`src/rtl/uart_pattern_tx.sv`:
```
// uart_pattern_tx: pattern buffer replayed as back-to-back UART frames.
// Bytes are appended while idle, then played out rep_cnt times (0 = forever).

module uart_pattern_tx #(
  parameter int unsigned CLKS_PER_BIT = 10,
  parameter int unsigned DATA_BITS    = 8,
  parameter int unsigned PARITY       = 0,
  parameter int unsigned STOP_BITS    = 1,
  parameter int unsigned DEPTH        = 16,
  parameter int unsigned REP_W        = 8
) (
  input  logic                       clk,
  input  logic                       rst,
  input  logic                       wr_en,
  input  logic [DATA_BITS-1:0]       wr_data,
  input  logic                       clear,
  input  logic                       start,
  input  logic [REP_W-1:0]           rep_cnt,
  input  logic                       abort,
  output logic                       full,
  output logic                       busy,
  output logic                       done,
  output logic                       txd,
  output logic [$clog2(DEPTH)-1:0]   cur_idx
);

  localparam int unsigned AW = $clog2(DEPTH);
  localparam int unsigned CW = AW + 1;
  localparam int unsigned BW = $clog2(CLKS_PER_BIT);
  localparam int unsigned NW = 4;

  typedef enum logic [2:0] {IDLE, START, DATA, PAR, STOP} state_t;

  logic [DATA_BITS-1:0] mem [DEPTH];
  logic [CW-1:0]        count_q, count_n;

  state_t               state_q, state_n;
  logic [BW-1:0]        baud_q, baud_n;
  logic [NW-1:0]        bit_q, bit_n;
  logic [AW-1:0]        idx_n;
  logic [REP_W-1:0]     pass_q, pass_n;
  logic [REP_W-1:0]     rep_q, rep_n;
  logic [DATA_BITS-1:0] shreg_q, shreg_n;
  logic                 par_q, par_n;
  logic                 txd_n, busy_n, done_n;

  logic                 idle;
  logic                 start_ok, clear_ok, wr_ok;
  logic                 baud_last;
  logic                 last_entry;
  logic [AW-1:0]        next_idx;
  logic [REP_W-1:0]     pass_inc;
  logic                 done_cond;
  logic [DATA_BITS-1:0] next_byte;

  // Parity bit for one data word in the configured mode
  function automatic logic par_of(input logic [DATA_BITS-1:0] b);
    return (^b) ^ (PARITY == 2);
  endfunction

  // Request qualification and frame-boundary bookkeeping
  always_comb begin
    idle       = (state_q == IDLE);
    clear_ok   = clear && idle;
    start_ok   = start && !abort && !clear && idle && (count_q != '0);
    wr_ok      = wr_en && idle && !full && !start_ok && !clear;
    baud_last  = (baud_q == BW'(CLKS_PER_BIT - 1));
    last_entry = (cur_idx == AW'(count_q - CW'(1)));
    next_idx   = last_entry ? '0 : cur_idx + AW'(1);
    pass_inc   = pass_q + REP_W'(1);
    done_cond  = last_entry && (rep_q != '0) && (pass_inc == rep_q);
    next_byte  = mem[next_idx];
  end

  // Buffer fill level; clear wins over a same-cycle write
  always_comb begin
    count_n = count_q;
    if (clear_ok)   count_n = '0;
    else if (wr_ok) count_n = count_q + CW'(1);
  end

  // Fill-level registers
  always_ff @(posedge clk) begin
    if (!rst) begin
      count_q <= '0;
      full    <= 1'b0;
    end else begin
      count_q <= count_n;
      full    <= (count_n == CW'(DEPTH));
    end
  end

  // Pattern storage; contents are invalidated by count, not cleared
  always_ff @(posedge clk) begin
    if (rst && wr_ok) mem[count_q[AW-1:0]] <= wr_data;
  end

  // Next-state and registered-output logic for the frame sequencer
  always_comb begin
    state_n = state_q;
    baud_n  = baud_q + BW'(1);
    bit_n   = bit_q;
    idx_n   = cur_idx;
    pass_n  = pass_q;
    rep_n   = rep_q;
    shreg_n = shreg_q;
    par_n   = par_q;
    txd_n   = txd;
    busy_n  = busy;
    done_n  = 1'b0;

    case (state_q)
      IDLE: begin
        baud_n = '0;
        bit_n  = '0;
        idx_n  = '0;
        txd_n  = 1'b1;
        busy_n = 1'b0;
        if (start_ok) begin
          state_n = START;
          pass_n  = '0;
          rep_n   = rep_cnt;
          shreg_n = mem[0];
          par_n   = par_of(mem[0]);
          txd_n   = 1'b0;
          busy_n  = 1'b1;
        end
      end
      START: begin
        if (baud_last) begin
          state_n = DATA;
          baud_n  = '0;
          bit_n   = '0;
          txd_n   = shreg_q[0];
        end
      end
      DATA: begin
        if (baud_last) begin
          baud_n = '0;
          if (bit_q == NW'(DATA_BITS - 1)) begin
            bit_n = '0;
            if (PARITY != 0) begin
              state_n = PAR;
              txd_n   = par_q;
            end else begin
              state_n = STOP;
              txd_n   = 1'b1;
            end
          end else begin
            bit_n   = bit_q + NW'(1);
            shreg_n = shreg_q >> 1;
            txd_n   = shreg_q[1];
          end
        end
      end
      PAR: begin
        if (baud_last) begin
          state_n = STOP;
          baud_n  = '0;
          bit_n   = '0;
          txd_n   = 1'b1;
        end
      end
      STOP: begin
        if (baud_last) begin
          baud_n = '0;
          if (bit_q == NW'(STOP_BITS - 1)) begin
            bit_n = '0;
            if (done_cond) begin
              state_n = IDLE;
              idx_n   = '0;
              txd_n   = 1'b1;
              busy_n  = 1'b0;
              done_n  = 1'b1;
            end else begin
              state_n = START;
              idx_n   = next_idx;
              pass_n  = last_entry ? pass_inc : pass_q;
              shreg_n = next_byte;
              par_n   = par_of(next_byte);
              txd_n   = 1'b0;
            end
          end else begin
            bit_n = bit_q + NW'(1);
          end
        end
      end
      default: begin
        state_n = IDLE;
        txd_n   = 1'b1;
        busy_n  = 1'b0;
      end
    endcase

    // Abort cuts the frame short without a done pulse
    if (abort && !idle) begin
      state_n = IDLE;
      baud_n  = '0;
      bit_n   = '0;
      idx_n   = '0;
      txd_n   = 1'b1;
      busy_n  = 1'b0;
      done_n  = 1'b0;
    end
  end

  // Sequencer state and output registers
  always_ff @(posedge clk) begin
    if (!rst) begin
      state_q <= IDLE;
      baud_q  <= '0;
      bit_q   <= '0;
      cur_idx <= '0;
      pass_q  <= '0;
      rep_q   <= '0;
      shreg_q <= '0;
      par_q   <= 1'b0;
      txd     <= 1'b1;
      busy    <= 1'b0;
      done    <= 1'b0;
    end else begin
      state_q <= state_n;
      baud_q  <= baud_n;
      bit_q   <= bit_n;
      cur_idx <= idx_n;
      pass_q  <= pass_n;
      rep_q   <= rep_n;
      shreg_q <= shreg_n;
      par_q   <= par_n;
      txd     <= txd_n;
      busy    <= busy_n;
      done    <= done_n;
    end
  end

endmodule
```
`config.mk`:
```
export PLATFORM = ihp-sg13g2
export DESIGN_NAME = uart_pattern_tx
export DESIGN_NICKNAME = d
export VERILOG_FILES = /design/src/rtl/uart_pattern_tx.sv
export SDC_FILE = /design/constraint.sdc
export NUM_CORES = 1
export LEC_CHECK = 0
export BUFFER_PORTS_ARGS = -buffer_cell sg13g2_buf_2
export CAP_MARGIN = 20
export CORE_ASPECT_RATIO = 1.25
export CORE_MARGIN = 25
export CORE_UTILIZATION = 59
export DETAILED_ROUTE_END_ITERATION = 6
export PLACE_DENSITY = 0.78
export SETUP_SLACK_MARGIN = 0.15
export SLEW_MARGIN = 10
export SYNTH_ARGS = -nofsm -noshare
export SYNTH_HDL_FRONTEND = slang
export SYNTH_SLANG_ARGS = --single-unit
```
`constraint.sdc`:
```
create_clock -name clk -period 3.1 [get_ports clk]
set_input_delay 0.465 -clock clk [delete_from_list [all_inputs] [get_ports clk]]
set_output_delay 0.465 -clock clk [all_outputs]
set_load 0.05 [all_outputs]
```
==> summary.md, run 1 <==
| Metric | Value |
|---|---|
| Top FF cell, synth | `dfrbpq_1` |
| Yosys cell types | `38` |
| Final Skew | `0.00933 ns` |
| Total grt overflow | `0` |
| Core Rows | `51` |
| Cell count of the worst reg-to-reg path | `9` |
| Fillers | `1369` |
| YS warnings | `1` |
| Largest family of logic cells by synthesized area | `simple AND/OR/NAND/NOR gates` |
| Final ANT Viol Nets | `0` |
| Clock latency on the worst-skew pair | `0.38 ns` |
| Final setup TNS | `0 ns` |
| Synth Area per Inst | `~18 µm²` |
| Layout cell share with drive strength beyond 1 | `0.0739` |
| Vias per inst | `approximately 6.3` |
| Largest fanout on the critical path | `8` |
| Seq cells post-synth | `between 150 and 200` |
| Status | `finished, violations left` |
| DR vias | `slightly below 8k` |
| CP endpoint kind | `flip-flop` |
| Wl on Metal2 | `around 18000 µm` |
| Crit path time final | `2.24 ns` |
| Worst-path clk slew | `~0.030 ns` |
| Place WS | `around 0.9 ns` |
| Num ports | `30` |
| Root buf cell | `buf_8` |
| Inst Count DP | `around 1.2k` |
| Simple-Gate Fraction of Synth Area | `0.157` |
| Syn Inst Count | `1021` |
| Seq/Total Area, Yosys | `0.480` |
| Max-fanout violation count | `1` |
| CP startpoint kind | `flip-flop` |
| Top cells by area, synth | `dfrbpq_1, mux2_1, o21ai_1, nand2b_1, a221oi_1` |
| Iter 0 DRT Violations | `around 610` |
| Period utilization | `0.721` |
| CTS-repair resized insts | `0` |
| Wire per inst | `about 27 µm` |
| CP arrival | `2.47 ns` |
| Final #Nets | `1267` |
| Routed wire length | `33900 µm` |
| Max-cap violations | `0` |
| Max-slew headroom | `0.757` |
| Post-CTS setup buffer count | `0` |
| Failing checks | `fanout limit` |
| Gpl congestion | `0.493` |
| Chip height | `245 µm` |
| HP Class | `flip-flop to flip-flop` |
| Die ar. | `50500 µm²` |
| First-pass GRT wire length | `53100 µm` |
| Mux cell area share after synthesis | `0.139` |
| Most common cell in the synthesized netlist | `dfrbpq_1` |
| XOR/XNOR Fraction of Synth Area | `0.0178` |
| DRT Pass-1 Iters | `5` |
| TritonCTS clock tree | `done` |
| Setup slack after layout | `slightly below 0.9 ns` |
| RSZ-0062 raised after global routing | `no` |
| Die Span X | `206 µm` |
| Metal3 WL | `13500 µm` |
| Maximum vdd drop | `4290 µV` |
| Post-synthesis compound-gate area fraction | `0.121` |
| Post-DP HPWL | `25800 µm` |
| Hold Fails Final Rpt | `0` |
| Final Setup Violations | `0` |
| Leakage power | `718 nW` |
| Routed Metal4 length | `1960 µm` |
| Core area | `30000 µm²` |
| Commonest cells post-synth | `dfrbpq_1, mux2_1, o21ai_1, nand2_1, nand2b_1` |
| Synth area leader | `dfrbpq_1` |
| DRC | `0` |
| Slew Viols, Final | `0` |
| Pwr Total | `about 5.6 mW` |
| CP Class | `flip-flop to flip-flop` |
| Clock Tree Buf Depth | `3` |
| Area growth from synthesis to layout | `13.7%` |
| Util after Layout | `0.682` |
| Largest net degree at the start of global routing | `17` |
| Post-CTS Hold Buffers | `0` |
| Worst EP required | `about 3.3 ns` |
| Cts bufs inserted | `49` |
| Fmax | `0.447 GHz` |
| Yosys top cell area share | `0.480` |
| Sink Count | `176` |
| Worst Tran Pin Value | `0.609 ns` |
| Area of the multi-input gates | `7840 µm²` |
| Tapcells | `0` |
| Non-filler cells, final | `1259` |
| Antenna violations before repair | `0` |
| Vias in the first global route | `7655` |
| Hold path depth | `2` |
| Initial core utilization | `0.600` |
| Post-Syn Area | `approximately 18000 µm²` |
| H-tree depth | `5` |
| FF/Latch Area | `8620 µm²` |
| GRT Total Usage | `0.0905` |
| ANT cells | `0` |
| DR top layer | `Metal5` |
| Power Dens Cells | `275 nW/µm²` |
| Port Buffer Count | `29` |
==> cell families after synthesis <==
group / count (synthesis)
simple gates: 315
mux: 137
compound gates: 207
xor+xnor: 22
buf+inv: 163
flops: 176
other cells: 1
==> layer usage <==
layer / global-route usage / vias up
Metal1: - / 3959
Metal2: 0.247 / 3649
Metal3: 0.126 / 283
Metal4: 0.00163 / 2
Metal5: 0 / -
==> worst paths after layout <==
kind	startpoint	to	slack [ns]
min reg2reg	mem[3][0]	mem[3][0]	0.30
max	count_q[1]	shreg_q[4]	0.86
min	mem[3][0]	mem[3][0]	0.30
max reg2reg	count_q[1]	shreg_q[4]	0.86
==> state kept, by name (all words and copies together), names as in the netlist <==
register  flops
bit_q         4
done          1
pass_q        8
mem         128
shreg_q       8
cur_idx       4
state_q       3
rep_q         8
busy          1
txd           1
full          1
count_q       5
baud_q        4
==> where the power goes <==
| group | internal [mW] | switching (mW) |
|---|---|---|
| Sequential | 3.09 | 0.0268 |
| Clock | 1.55 | 0.757 |
| Combinational | 0.0809 | 0.121 |
| Total | 4.71 | 0.905 |
==> cell usage in the layout, fill, tap and decap left out <==
master	n
nor2_1	48
and4_2	1
xor2_1	7
inv_4	1
nor3_1	15
mux4_1	1
a21oi_2	4
o21ai_1	89
mux2_1	136
tiehi	176
a22oi_1	38
xnor2_1	15
nand3_1	28
buf_16	16
and2_2	1
buf_8	33
nor3_2	1
nand2b_1	62
and2_1	19
nor2_2	6
nand3b_1	4
and4_1	2
and3_1	6
or4_2	1
nor2b_1	16
nor4_1	9
or2_1	8
nand2_1	63
inv_1	74
or4_1	3
a221oi_1	33
or3_1	10
dfrbpq_1	176
a21oi_1	33
buf_1	73
buf_2	29
nand4_1	12
a21o_1	10
==> through the flow <==
stage	instance area [µm²]	hold slack (ns)
5_1_grt	20400	0.272
4_1_cts	20400	0.291
3_5_place_dp	18900	0.294
3_3_place_gp	18900	0.291
6_report	20400	0.302
2_1_floorplan	19200	0.277
==> worst max-delay path, cell delays in order (launching register included) <==
cell,delay (ns)
dfrbpq_1,0.20
buf_1,0.12
nor3_1,0.20
xor2_1,0.30
buf_1,0.28
buf_1,0.24
a21oi_2,0.21
mux2_1,0.18
a221oi_1,0.23
a221oi_1,0.12
==> layout make-up <==
type / count / area share
clock buffer: 49 / 0.0736
clock inverter: 16 / 0.00426
inverter: 59 / 0.0160
multi-input combinational: 681 / 0.383
sequential: 176 / 0.422
tie: 176 / 0.0625
timing repair buffer: 102 / 0.0388
Note: power is estimated with default switching activity, not from simulation.
==> run 2, diff against run 1 <==
ABC_AREA = 1   (was not set)
clock period = 2.1 ns   (was 3.1 ns; I/O delays follow)
==> run 2 against run 1 <==
Combinational power increased to 4.6 times the previous value. Highest routed layer unchanged. Final cell count up 19%. Critical path depth is 4 higher. Fmax up 19%. Flip-flop and latch count unchanged. First-iteration DRC count increased by 15%. Routed wire length grew 5.0%. Hold slack worse by 0.15 ns. Count of clock-buffer cells in the layout stayed put. Global-route usage is 0.65 points higher. The flow still finishes with violations (fanout limit).
==> summary.md, run 2 <==
| Metric | Value |
|---|---|
| Area growth from synthesis to layout | `21.0% (was 13.7%)` |
| Commonest cells post-synth | `nand2_1, dfrbpq_1, o21ai_1, nand3_1, inv_1 (was dfrbpq_1, mux2_1, o21ai_1, nand2_1, nand2b_1)` |
| CP arrival | `2.12 ns (was 2.47 ns)` |
| R2R Path Start | `pass_q[1] (was count_q[1])` |
| Highest-count cells in the layout ignoring fill and taps | `nand2_1, tiehi, dfrbpq_1 (was dfrbpq_1, tiehi, mux2_1)` |
| Worst-path clk slew | `0.03 ns (about the same)` |
| Non-filler cells, final | `1494 (was 1259)` |
| Die ar. | `48900 µm² (was 50500 µm²)` |
| DRC | `0 (unchanged)` |
| Final Skew | `0.00596 ns (was 0.00933 ns)` |
| Top cells by area, synth | `dfrbpq_1, nand2_1, o21ai_1, nand3_1, nand2b_1 (was dfrbpq_1, mux2_1, o21ai_1, nand2b_1, a221oi_1)` |
| Pwr Total | `9.31 mW (was 5.62 mW)` |
| Synth area leader | `dfrbpq_1 (unchanged)` |
| Place WS | `-0.0343 ns (was 0.924 ns)` |
| Num ports | `30 (unchanged)` |
| Largest net degree at the start of global routing | `17 (unchanged)` |
| GRT Total Usage | `0.0970 (was 0.0905)` |
| Tapcells | `0 (unchanged)` |
| Commonest non-fill, non-tap cell in the layout | `nand2_1` |
| RSZ-0062 raised after global routing | `yes (was no)` |
| Chip height | `241 µm (was 245 µm)` |
| Cells along the critical path | `nand3_1, nor2_2, nand4_1, buf_2, xnor2_1, xnor2_1, nand4_1, buf_2, nand2_1, nor2b_2, buf_1, nand2_1, a21oi_1 (was buf_1, nor3_1, xor2_1, buf_1, buf_1, a21oi_2, mux2_1, a221oi_1, a221oi_1)` |
| Final ANT Viol Nets | `0 (unchanged)` |
| Synth Area per Inst | `14.8 µm² (was 17.6 µm²)` |
| DRT Pass-1 Iters | `4 (was 5)` |
| Top FF cell, synth | `dfrbpq_1 (unchanged)` |
| Syn Inst Count | `1165 (was 1021)` |
| Worst EP required | `2.34 ns (was 3.34 ns)` |
| Seq/Total Area, Yosys | `0.501 (was 0.480)` |
| Leakage power | `611 nW (was 718 nW)` |
| Antenna violations before repair | `0 (unchanged)` |
| HP Class | `input pin to flip-flop (was flip-flop to flip-flop)` |
| Final instance area | `20800 µm² (was 20400 µm²)` |
| First-pass GRT wire length | `55400 µm (was 53100 µm)` |
| Core area | `28800 µm² (was 30000 µm²)` |
| Core Rows | `50 (was 51)` |
| Slew Viols, Final | `0 (unchanged)` |
| Final #Nets | `1502 (was 1267)` |
| Worst Tran Pin Value | `0.384 ns (was 0.609 ns)` |
| Gpl congestion | `0.493 (about the same)` |
| CP Class | `flip-flop to flip-flop (unchanged)` |
| Fillers | `1361 (was 1369)` |
| Wl on Metal2 | `18900 µm (was 18400 µm)` |
| Sink Count | `176 (unchanged)` |
| CP startpoint kind | `flip-flop (unchanged)` |
| Die Span X | `203 µm (was 206 µm)` |
| Largest fanout on the critical path | `7 (was 8)` |
| Critical Path Start | `pass_q[1] (was count_q[1])` |
| Max-fanout violation count | `1 (unchanged)` |
| Setup slack after layout | `0.223 ns (was 0.864 ns)` |
| Final Setup Violations | `0 (unchanged)` |
| Hold Fails Final Rpt | `0 (unchanged)` |
| Port Buffer Count | `29 (unchanged)` |
| TritonCTS clock tree | `done (unchanged)` |
| Vias per inst | `5.85 (was 6.27)` |
| CP endpoint kind | `flip-flop (unchanged)` |
| Seq cells post-synth | `176 (unchanged)` |
| Final setup TNS | `0 ns (unchanged)` |
| Failing checks | `fanout limit (unchanged)` |
| Bufs and invs on worst path | `3 (unchanged)` |
| Routed Metal4 length | `2630 µm (was 1960 µm)` |
| DR vias | `8747 (was 7893)` |
| Metal3 WL | `14100 µm (was 13500 µm)` |
| Yosys top cell area share | `0.501 (was 0.480)` |
| Wire per inst | `23.8 µm (was 26.9 µm)` |
| Max-cap violations | `0 (unchanged)` |
| Status | `finished, violations left (unchanged)` |
| Layout cell share with drive strength beyond 1 | `0.110 (was 0.0739)` |
| ANT cells | `0 (unchanged)` |
| Power Dens Cells | `447 nW/µm² (was 275 nW/µm²)` |
| Vias in the first global route | `8446 (was 7655)` |
| DR top layer | `Metal5 (unchanged)` |
| YS warnings | `1 (unchanged)` |
| Yosys cell types | `30 (was 38)` |
| Clock Tree Buf Depth | `3 (unchanged)` |
| Max-slew headroom | `0.847 (was 0.757)` |
| Maximum vdd drop | `9000 µV (was 4290 µV)` |
| Most common cell in the synthesized netlist | `nand2_1 (was dfrbpq_1)` |
| Clock latency on the worst-skew pair | `0.37 ns (was 0.38 ns)` |
| Crit path max-delay family | `simple AND/OR/NAND/NOR gates (was buffers and inverters)` |
| Placed inst area | `18900 µm² (about the same)` |
| Period utilization | `0.894 (was 0.721)` |
| Max reg flops | `128 (unchanged)` |
| Inst Count DP | `1413 (was 1194)` |
| CP max-delay cell | `dfrbpq_1 (was xor2_1)` |
| Post-Syn Area | `17200 µm² (was 18000 µm²)` |
| H-tree depth | `5 (unchanged)` |
| Iter 0 DRT Violations | `702 (was 611)` |
| Initial core utilization | `0.599 (was 0.600)` |
| Post-CTS Hold Buffers | `0 (unchanged)` |
| Post-DP HPWL | `26900 µm (was 25800 µm)` |
| Fmax | `0.533 GHz (was 0.447 GHz)` |
| Routed wire length | `35600 µm (was 33900 µm)` |
| Root buf cell | `buf_8 (unchanged)` |
| Max incr delay on CP | `0.21 ns (was 0.30 ns)` |
| Cts bufs inserted | `49 (unchanged)` |
| Total grt overflow | `0 (unchanged)` |
| HP Start | `rep_cnt[0] (was mem[3][0])` |
| Crit path time final | `1.88 ns (was 2.24 ns)` |
-- run 2: cell count changes after synthesis, sizes merged, moves of 20 or more --
cell and change:
o21ai +65, nand3b +30, nand3 +70, inv +20
a22oi -30, nand2 +192, nor2b +21, a221oi -32
buf -25, a21oi +23, mux2 -136
-- run 2: tightest hold or removal path: stages --
cell,delay [ns]
buf_2,0.06
o21ai_1,0.09
a21oi_1,0.03
-- run 2: power breakdown --
part	switching, mW	internal, mW
sequential	0.127	4.87
combinational	0.550	0.373
clock	1.11	2.28
-- run 2: path summary, 6_finish.rpt --
path / endpoint / slack [ns] / depth (start not counted)
worst max-delay path: pass_q[1] / 0.22 / 13
worst min-delay path: rep_q[0] / 0.15 / 3
worst max register to register: pass_q[1] / 0.22 / 13
worst min register to register: mem[2][6] / 0.29 / 2
-- run 2: final cells by class --
class,instances,area (µm²),area share
sequential,176,8630,0.414
multi-input combinational,830,7360,0.353
timing repair buffer,168,1530,0.0733
clock buffer,49,1500,0.0722
tie,176,1280,0.0613
inverter,79,446,0.0214
clock inverter,16,87.1,0.00418
-- run 2: cell families (layout without fill, tap and decap cells) --
family                    count (synthesis)  in the layout  synth area share
and+or+nand+nor                         583            583             0.288
AOI/OAI and AO/OA                       225            225             0.120
DFF                                     176            176             0.501
buffers and inverters                   158            312            0.0728
xor gates and xnor gates                 22             22            0.0185
other                                     1            176          0.000421
-- run 2: per-stage QoR --
stage | hold slack, ns | util
floorplan | 0.265 | -
global route | 0.139 | 0.724
finish | 0.154 | 0.724
CTS | 0.125 | 0.717
global placement | 0.275 | 0.658
detailed placement | 0.279 | 0.658
-- run 2: repair_timing --
action                                  CTS  global route
resized for setup                         6            38
endpoints found under the setup margin   79           128
pin swaps                                 4             8
setup buffers                             4            12
-- run 2: per-layer routing --
metal   GRT usage  vias to the layer above
Metal3      0.137                      357
Metal2      0.257                     3959
Metal4    0.00789                        6
Metal5          0                        -
Metal1          -                     4425
==> run 3, diff against run 2 <==
CORE_UTILIZATION = 44   (was 59)
PLACE_DENSITY = 0.6   (was 0.78)
==> run 3 against run 2 <==
The flow still finishes with violations (fanout limit). Global-route usage shrank 2.3 points. Final cell count grew 1.3%. Non-clock buffer count grew 20. Sequential share of layout area shrank 0.18 points. Routed wire length shrank 4.2%. Critical endpoint is now shreg_q[3]. Highest routed layer is now Metal4.
==> summary.md, run 3 (synthesis gave the netlist of run 2 again) <==
| Metric | Value |
|---|---|
| CP max-delay cell | `dfrbpq_1 (unchanged)` |
| Largest fanout on the critical path | `6 (was 7)` |
| Num ports | `30 (unchanged)` |
| Final Skew | `0.0106 ns (was 0.00596 ns)` |
| CP startpoint kind | `flip-flop (unchanged)` |
| Critical Path Start | `count_q[0] (was pass_q[1])` |
| Total grt overflow | `0 (unchanged)` |
| Worst Setup EP | `shreg_q[3] (was pass_q[1])` |
| Clock latency on the worst-skew pair | `0.38 ns (was 0.37 ns)` |
| Failing checks | `fanout limit (unchanged)` |
| Cts bufs inserted | `49 (unchanged)` |
| Area of the multi-input gates | `7400 µm² (was 7360 µm²)` |
| R2R Path Start | `count_q[0] (was pass_q[1])` |
| Vias in the first global route | `8176 (was 8446)` |
| Bufs and invs on worst path | `5 (was 3)` |
| Maximum vdd drop | `11300 µV (was 9000 µV)` |
| Final ANT Viol Nets | `0 (unchanged)` |
| Clock Tree Buf Depth | `3 (unchanged)` |
| Gpl congestion | `0.512 (was 0.493)` |
| Fmax | `0.539 GHz (was 0.533 GHz)` |
| Highest-count cells in the layout ignoring fill and taps | `nand2_1, tiehi, dfrbpq_1 (unchanged)` |
| Initial core utilization | `0.446 (was 0.599)` |
| Worst Tran Pin Value | `0.319 ns (was 0.384 ns)` |
| Max-fanout violation count | `1 (unchanged)` |
| Pwr Total | `9.31 mW (about the same)` |
| Core Rows | `58 (was 50)` |
| Core area | `38600 µm² (was 28800 µm²)` |
| Worst R2R Setup Slack | `0.24 ns (was 0.22 ns)` |
| Layout cell share with drive strength beyond 1 | `0.108 (was 0.110)` |
| Worst-path clk slew | `0.03 ns (about the same)` |
| Slew Viols, Final | `0 (unchanged)` |
| CP Class | `flip-flop to flip-flop (unchanged)` |
| Die Span X | `227 µm (was 203 µm)` |
| Vias per inst | `5.48 (was 5.85)` |
| Iter 0 DRT Violations | `461 (was 702)` |
| Final Setup Violations | `0 (unchanged)` |
| Largest net degree at the start of global routing | `17 (unchanged)` |
| Worst R2R End | `shreg_q[3] (was pass_q[1])` |
| HP Class | `input pin to flip-flop (unchanged)` |
| Max reg flops | `128 (unchanged)` |
| FF/Latch Area | `8630 µm² (about the same)` |
| Cells along the critical path | `nor2_2, nand3_1, buf_1, nand3_1, nand2_1, nand2_2, buf_1, buf_1, nand2_2, buf_2, buf_1, a21oi_1, nand2_1, nand2_1, nand2_1, a21oi_1 (was nand3_1, nor2_2, nand4_1, buf_2, xnor2_1, xnor2_1, nand4_1, buf_2, nand2_1, nor2b_2, buf_1, nand2_1, a21oi_1)` |
| Port Buffer Count | `29 (unchanged)` |
| Chip height | `271 µm (was 241 µm)` |
| Hold Fails Final Rpt | `0 (unchanged)` |
| Util after Layout | `0.541 (was 0.724)` |
| Period utilization | `0.884 (was 0.894)` |
| CP endpoint kind | `flip-flop (unchanged)` |
| Power Dens Cells | `445 nW/µm² (was 447 nW/µm²)` |
| Max incr delay on CP | `0.23 ns (was 0.21 ns)` |
| Max-cap violations | `0 (unchanged)` |
| Placed inst area | `19000 µm² (was 18900 µm²)` |
| DR vias | `8293 (was 8747)` |
| Final instance area | `20900 µm² (was 20800 µm²)` |
| CP arrival | `2.10 ns (was 2.12 ns)` |
| Cell count of the worst reg-to-reg path | `16 (was 13)` |
| Tapcells | `0 (unchanged)` |
| TritonCTS clock tree | `done (unchanged)` |
| Crit path max-delay family | `simple AND/OR/NAND/NOR gates (unchanged)` |
| Fillers | `2245 (was 1361)` |
| Max-slew headroom | `0.873 (was 0.847)` |
| WP depth | `16 (was 13)` |
| Commonest non-fill, non-tap cell in the layout | `nand2_1 (unchanged)` |
| Routed wire length | `34100 µm (was 35600 µm)` |
| Worst EP required | `2.34 ns (about the same)` |
| Root buf cell | `buf_8 (unchanged)` |
| RSZ-0062 raised after global routing | `yes (unchanged)` |
| First-pass GRT wire length | `52900 µm (was 55400 µm)` |
| Sink Count | `176 (unchanged)` |
| ANT cells | `0 (unchanged)` |
| Leakage power | `1190 nW (was 611 nW)` |
| Final hold slack | `0.145 ns (was 0.154 ns)` |
| Area growth from synthesis to layout | `21.4% (was 21.0%)` |
| DRC | `0 (unchanged)` |
| DRT Pass-1 Iters | `5 (was 4)` |
| Status | `finished, violations left (unchanged)` |
| Wire per inst | `22.5 µm (was 23.8 µm)` |
| Final #Nets | `1522 (was 1502)` |
| Final setup TNS | `0 ns (unchanged)` |
| Antenna violations before repair | `0 (unchanged)` |
| H-tree depth | `5 (unchanged)` |
| Crit path time final | `1.86 ns (was 1.88 ns)` |
| Post-DP HPWL | `26800 µm (was 26900 µm)` |
| Die ar. | `61500 µm² (was 48900 µm²)` |
| GRT Total Usage | `0.0740 (was 0.0970)` |
run 3: cell count changes in the layout (fill, tap and decap cells not counted), moves of 2 or more:
cell / previous run / this run
buf_1: 93 / 117
a21oi_1: 60 / 54
a21oi_2: 0 / 6
buf_8: 43 / 37
buf_2: 60 / 63
dfrbpq_1: 172 / 174
dfrbpq_2: 4 / 2
nand2_1: 235 / 237
nand2_2: 20 / 18
run 3: where the power goes:
part           switching (mW)  internal, mW
Combinational           0.555         0.377
Clock                    1.10          2.28
Sequential              0.122          4.87
Total                    1.78          7.53
run 3: layout make-up:
type / count / share of cell area
Clock buffer: 49 / 0.0719
Tie cell: 176 / 0.0611
Sequential cell: 176 / 0.412
Multi-Input combinational cell: 830 / 0.354
Clock inverter: 16 / 0.00416
Timing Repair Buffer: 188 / 0.0752
Inverter: 79 / 0.0213
run 3: per-stage QoR:
step | instances | worst slack, ns
2_1_floorplan | 1340 | 0.326
3_3_place_gp | 1420 | 0.126
3_5_place_dp | 1420 | 0.0980
4_1_cts | 1488 | 0.152
5_1_grt | 1514 | 0.104
6_report | 1514 | 0.244
run 3: repair_timing:
item	in CTS	in global routing
hold buffers	0	0
pin swaps	2	8
endpoints found under the setup margin	19	126
resized for setup	1	34
setup buffers	3	26
endpoints found under the hold margin	0	0
run 3: how the worst min path moves through the flow:
stage                     from         to  slack [ns]  cells after the start
floorplan            mem[4][7]  mem[4][7]        0.26                      2
global placement     mem[7][2]  mem[7][2]        0.28                      2
detailed placement   mem[8][7]  mem[8][7]        0.28                      2
CTS                 rep_cnt[3]   rep_q[3]        0.13                      3
global route        wr_data[0]  mem[6][0]        0.12                      3
finish              wr_data[0]  mem[6][0]        0.15                      3
run 3: metal layers:
metal,wire (µm),GRT usage,up-vias
Metal1,-,-,4451
Metal2,18700,0.190,3689
Metal3,14400,0.114,153
Metal4,992,0,0
Metal5,0,0,-
run 3: worst reg2reg max path, stage by stage (launching register included):
cell and delay [ns]:
dfrbpq_1 0.23, nor2_2 0.11, nand3_1 0.11, buf_1 0.09, nand3_1 0.05, nand2_1 0.07
nand2_2 0.09, buf_1 0.09, buf_1 0.10, nand2_2 0.10, buf_2 0.14, buf_1 0.13
a21oi_1 0.12, nand2_1 0.11, nand2_1 0.05, nand2_1 0.07, a21oi_1 0.07
